### config.mk
export PLATFORM = ihp-sg13g2
export DESIGN_NAME = mem_port_arbiter
export DESIGN_NICKNAME = d
export VERILOG_FILES = /design/src/rtl/mem_port_arbiter.sv
export SDC_FILE = /design/constraint.sdc
export NUM_CORES = 1
export LEC_CHECK = 0
export BUFFER_PORTS_ARGS = -buffer_cell sg13g2_buf_2
export CELL_PAD_IN_SITES_DETAIL_PLACEMENT = 1
export CELL_PAD_IN_SITES_GLOBAL_PLACEMENT = 1
export CORE_MARGIN = 20
export CORE_UTILIZATION = 38
export DETAILED_ROUTE_END_ITERATION = 12
export PLACE_DENSITY = 0.93
export SLEW_MARGIN = 10
export SYNTH_ARGS = -nofsm -noshare
export SYNTH_HDL_FRONTEND = slang
export SYNTH_SLANG_ARGS = --single-unit
### constraint.sdc
create_clock -name clk -period 1.3 [get_ports clk]
set_clock_uncertainty 0.15 [all_clocks]
set_input_delay 0.065 -clock clk [delete_from_list [all_inputs] [get_ports clk]]
set_output_delay 0.065 -clock clk [all_outputs]
set_load 0.02 [all_outputs]
### src/rtl/mem_port_arbiter.sv
// mem_port_arbiter: shares one memory port between a fetch requester (IF) and
// a load/store requester (D). At most one memory transaction is outstanding.
// Optional build macro ARB_ROUND_ROBIN_EN: alternate the winner when both
// requesters are valid. Without it, D always wins over IF.
module mem_port_arbiter #(
  parameter int unsigned ADDR_W = 32,
  parameter int unsigned DATA_W = 32
) (
  input  logic                  clk,
  input  logic                  reset,

  input  logic                  if_req_valid,
  output logic                  if_req_ready,
  input  logic [ADDR_W-1:0]     if_addr,
  input  logic                  if_flush,
  output logic                  if_rvalid,
  output logic [DATA_W-1:0]     if_rdata,

  input  logic                  d_req_valid,
  output logic                  d_req_ready,
  input  logic                  d_we,
  input  logic [ADDR_W-1:0]     d_addr,
  input  logic [DATA_W-1:0]     d_wdata,
  input  logic [DATA_W/8-1:0]   d_wstrb,
  output logic                  d_rvalid,
  output logic [DATA_W-1:0]     d_rdata,

  output logic                  mem_req,
  output logic                  mem_we,
  output logic [ADDR_W-1:0]     mem_addr,
  output logic [DATA_W-1:0]     mem_wdata,
  output logic [DATA_W/8-1:0]   mem_wstrb,
  input  logic                  mem_gnt,
  input  logic                  mem_rvalid,
  input  logic [DATA_W-1:0]     mem_rdata,

  output logic                  busy
);

  localparam int unsigned STRB_W = DATA_W / 8;

  typedef enum logic [1:0] {
    ST_IDLE = 2'd0,
    ST_REQ  = 2'd1,
    ST_RESP = 2'd2
  } state_t;

  state_t              r_state;
  logic                r_owner_d;   // 1: current transaction belongs to D
  logic                r_drop;      // fetch response must be discarded
  logic                r_mem_req;
  logic                r_mem_we;
  logic [ADDR_W-1:0]   r_mem_addr;
  logic [DATA_W-1:0]   r_mem_wdata;
  logic [STRB_W-1:0]   r_mem_wstrb;
  logic                r_if_rvalid;
  logic [DATA_W-1:0]   r_if_rdata;
  logic                r_d_rvalid;
  logic [DATA_W-1:0]   r_d_rdata;
  logic                r_busy;

  logic                w_grant_if;
  logic                w_grant_d;
  logic                w_accept;
  logic                w_hs_if;
  logic                w_hs_d;
  logic                w_if_flush_hit;

`ifdef ARB_ROUND_ROBIN_EN
  logic                r_last_d;    // 1: last handshake was D, 0: IF

  // Arbitration: on contention the requester that did not win last goes first
  always_comb begin
    w_grant_if = 1'b0;
    w_grant_d  = 1'b0;
    if (if_req_valid && d_req_valid) begin
      if (r_last_d) begin
        w_grant_if = 1'b1;
      end else begin
        w_grant_d  = 1'b1;
      end
    end else begin
      w_grant_if = if_req_valid;
      w_grant_d  = d_req_valid;
    end
  end

  // Remember the owner of every accepted request
  always_ff @(posedge clk) begin
    if (!reset) begin
      r_last_d <= 1'b0;
    end else if (w_hs_d) begin
      r_last_d <= 1'b1;
    end else if (w_hs_if) begin
      r_last_d <= 1'b0;
    end
  end
`else
  // Arbitration: fixed priority, D ahead of IF
  always_comb begin
    w_grant_d  = d_req_valid;
    w_grant_if = if_req_valid & ~d_req_valid;
  end
`endif

  // Ready only in IDLE and never while reset is asserted
  always_comb begin
    w_accept       = reset & (r_state == ST_IDLE);
    if_req_ready   = w_accept & w_grant_if;
    d_req_ready    = w_accept & w_grant_d;
    w_hs_if        = if_req_valid & if_req_ready;
    w_hs_d         = d_req_valid & d_req_ready;
    w_if_flush_hit = if_flush & ~r_owner_d;
  end

  // Transaction FSM with registered memory-port and response outputs
  always_ff @(posedge clk) begin
    if (!reset) begin
      r_state     <= ST_IDLE;
      r_owner_d   <= 1'b0;
      r_drop      <= 1'b0;
      r_mem_req   <= 1'b0;
      r_mem_we    <= 1'b0;
      r_mem_addr  <= '0;
      r_mem_wdata <= '0;
      r_mem_wstrb <= '0;
      r_if_rvalid <= 1'b0;
      r_if_rdata  <= '0;
      r_d_rvalid  <= 1'b0;
      r_d_rdata   <= '0;
      r_busy      <= 1'b0;
    end else begin
      r_if_rvalid <= 1'b0;
      r_d_rvalid  <= 1'b0;
      case (r_state)
        ST_IDLE: begin
          if (w_hs_d) begin
            r_state     <= ST_REQ;
            r_owner_d   <= 1'b1;
            r_mem_req   <= 1'b1;
            r_mem_we    <= d_we;
            r_mem_addr  <= d_addr;
            r_mem_wdata <= d_wdata;
            r_mem_wstrb <= d_wstrb;
            r_busy      <= 1'b1;
          end else if (w_hs_if) begin
            r_state     <= ST_REQ;
            r_owner_d   <= 1'b0;
            r_mem_req   <= 1'b1;
            r_mem_we    <= 1'b0;
            r_mem_addr  <= if_addr;
            r_mem_wdata <= '0;
            r_mem_wstrb <= '0;
            r_busy      <= 1'b1;
          end
        end
        ST_REQ: begin
          if (w_if_flush_hit) begin
            r_drop <= 1'b1;
          end
          if (mem_gnt) begin
            r_state   <= ST_RESP;
            r_mem_req <= 1'b0;
          end
        end
        ST_RESP: begin
          if (mem_rvalid) begin
            r_state <= ST_IDLE;
            r_busy  <= 1'b0;
            r_drop  <= 1'b0;
            if (r_owner_d) begin
              r_d_rvalid <= 1'b1;
              r_d_rdata  <= mem_rdata;
            end else if (!(r_drop || if_flush)) begin
              r_if_rvalid <= 1'b1;
              r_if_rdata  <= mem_rdata;
            end
          end else if (w_if_flush_hit) begin
            r_drop <= 1'b1;
          end
        end
        default: begin
          r_state   <= ST_IDLE;
          r_mem_req <= 1'b0;
          r_busy    <= 1'b0;
          r_drop    <= 1'b0;
        end
      endcase
    end
  end

  // Output mapping
  always_comb begin
    mem_req   = r_mem_req;
    mem_we    = r_mem_we;
    mem_addr  = r_mem_addr;
    mem_wdata = r_mem_wdata;
    mem_wstrb = r_mem_wstrb;
    if_rvalid = r_if_rvalid;
    if_rdata  = r_if_rdata;
    d_rvalid  = r_d_rvalid;
    d_rdata   = r_d_rdata;
    busy      = r_busy;
  end

endmodule

==> impl_metrics.tcl <==
set metrics [dict create \
    status "finished with violations" \
    violations "hold timing, fanout limit, setup timing" \
    antennaDiodeCount 0 \
    taps 0 \
    drive_gt1_share_pct 35.3 \
    power_mw 13.3 \
    fmax_ghz 0.708 \
    drv_cap 0 \
    crit_path_cell_trace "nor2_2 > buf_2 > nand3_1 > buf_8 > buf_16 > buf_1 > o21ai_1" \
    grt.overflow.total 0 \
    netlist-cell-type-count 25 \
    r2r_cells 7 \
    drv_fanout 1 \
    ys_ff_latch 141 \
    die-height_um 213 \
    cp-start-kind "register" \
    critical-path-top-delay-family "buffers and inverters" \
    r2r_end "mem_wdata[11]" \
    avgRoutedWirePerCell_um 39.4 \
    drtPass1Iterations 5 \
    htree_levels 5 \
    seq_area_frac_synth_pct 61.0 \
    min_from "if_addr[30]" \
    setup_ws_ps -113 \
    gp_congestion 0.618 \
    fp.coreArea_um2 28700 \
    rsz0062_at_grt "yes" \
    clkLatencyLatePin_ps 360 \
    min_period_over_period_pct 109 \
    syn_area_per_cell_um2 17.9 \
    yosysWarnings 1 \
    io_buffers 278 \
    cts_made_buffers 49 \
    drt_iter0_drc 650 \
    drc 0 \
    required_ps 1340 \
    io_pins 279 \
    setup_viol 39 \
    cp_max_fo 6 \
    path_clk_slew_ps 30 \
    fin_nets 1443 \
    tightest_slew_ps 241 \
    track_usage_pct 13.6 \
    criticalPathCategory "reg -> reg" \
    r2r-start "r_state[1]" \
    path_buf_inv 4 \
    holdWs_ps -41.9 \
    synthCells 632 \
    final_util_pct 68.6 \
    viasPerCell 5.95 \
    dp.cells 1092 \
    critPathMaxStageDelay_ps 230 \
    initial_utilization_pct 39.5 \
    rows 44 \
    fin_crit_ps 1410 \
    maxSlewViolCount 0 \
    p_per_area_nw_per_um2 678 \
    dp_slack_ps 42.8 \
    postPlaceCellArea_um2 15100 \
    hold_class "in -> reg" \
    syn_area_um2 11300 \
    dp_hpwl_mm 26.7 \
    fp.dieW_um 213 \
    vias 7821 \
    cts_tree "built" \
    cp_num_cells 7 \
    grt_pass1_vias 7841 \
    vdd_drop_max_mv 9.87 \
    cp-end-kind "register" \
    rrSetupSlack_ps -110 \
    antenna_found_initial 0 \
    finalHoldViolations 1 \
    grt_pass1_wl_mm 67.3 \
    holdPathStages 5 \
    min_to "mem_addr[30]" \
    wl_metal3_mm 20.8 \
    relSlewSlack_pct 90.4 \
    die-area_um2 45200 \
    clock-sinks 141 \
    metal2_length_mm 27.5 \
    routed_wl_mm 51.8 \
    crit_arrival_ps 1450 \
    ant_nets 0 \
    slowest_stage "o21ai_1" \
    grt_max_degree 17 \
    clockRootBuffer "buf_8" \
    wl_metal4_mm 3.57 \
    area_delta_synth_final_pct 73.6 \
    finalNonFillerCells 1314 \
    cts_max_path_buffers 3 \
    p_leak_nw 598 \
    design_area_um2 19700 \
]
[cell usage after synthesis, drive strengths merged]
cell type	n	area, µm²
nand3	65	590
a21o	1	12.7
and3	1	12.7
a21oi	5	50.8
nor3	36	479
inv	43	238
nand2b	1	9.07
nand4	2	21.8
tiehi	1	7.26
nor2	71	562
dfrbpq	141	6910
and2	2	18.1
or2	1	9.07
o21ai	134	1220
nand3b	2	25.4
buf	52	624
nand2	74	541
[tightest hold or removal path, delay by kind of cell]
family | cells | cell delay (ps)
buffers and inverters | 1 | 60
and+or+nand+nor | 3 | 210
AOI/OAI and AO/OA | 1 | 90
[power breakdown]
group	internal, mW	switching, mW
sequential	6.16	0.115
clock	3.68	1.77
combinational	0.744	0.861
total	10.6	2.75
[how the worst max path moves through the flow]
| stage | startpoint | endpoint | slack (ps) |
|---|---|---|---|
| after CTS | r_state[0] | d_req_ready | -30 |
| after global routing | r_state[1] | mem_wdata[11] | -180 |
| after global placement | r_state[0] | mem_addr[5] | 100 |
| after floorplan | r_state[1] | mem_addr[11] | 240 |
| final | r_state[1] | mem_wdata[11] | -110 |
| after detailed placement | r_owner_d | if_rdata[14] | 40 |
[kinds of logic after synthesis]
logic type / Yosys count / share of synthesized area [%]
and+or+nand+nor: 255 / 20.0
other: 1 / 0.0641
AOI/OAI and AO/OA: 140 / 11.3
DFF: 141 / 61.0
buffers and inverters: 95 / 7.61
[area by class of cell]
class,instances,area (µm²)
fillers,1784,9000
flip-flops and latches,141,6910
repair buffers,532,6200
multi-input cells,395,3710
clock buffers,49,1500
tie cells,141,1020
inverters,43,250
clock inverters,13,70.8
[routing by layer]
metal | share of wire [%] | GRT usage, %
Metal2 | 53 | 35.7
Metal3 | 40 | 19.4
Metal4 | 6.9 | 1.44
Metal5 | 0.014 | 0
[what timing repair did]
item,4_1_cts,5_1_grt
hold buffers,139,0
endpoints found under the setup margin,2,115
pin swaps,1,16
hold endpoints to repair,141,0
setup buffers,11,14
resized for setup,18,94
[stage by stage]
stage | hold WS, ps | setup TNS [ps]
after global routing | -29.0 | -3780
final | -41.9 | -1220
after CTS | 8.04 | -31.8
after detailed placement | 94.5 | 0
after floorplan | 25.0 | 0
after global placement | 89.3 | 0
[cells in the final DEF (no fill, tap or decap), drive strengths merged, types with 5 or more instances in the layout]
cell	netlist	routed
a21oi	5	5
buf	52	443
dfrbpq	141	141
dlygate4sd3	0	137
inv	43	56
nand2	74	74
nand3	65	65
nor2	71	71
nor3	36	36
o21ai	134	134
tiehi	1	141
[sequential cells by signal (all words and copies together), names as in the netlist, 2 cells and up]
signal,flops
r_state,2
mem_wdata,32
mem_wstrb,4
d_rdata,32
mem_addr,32
if_rdata,32
(Power assumes the default switching activity.)
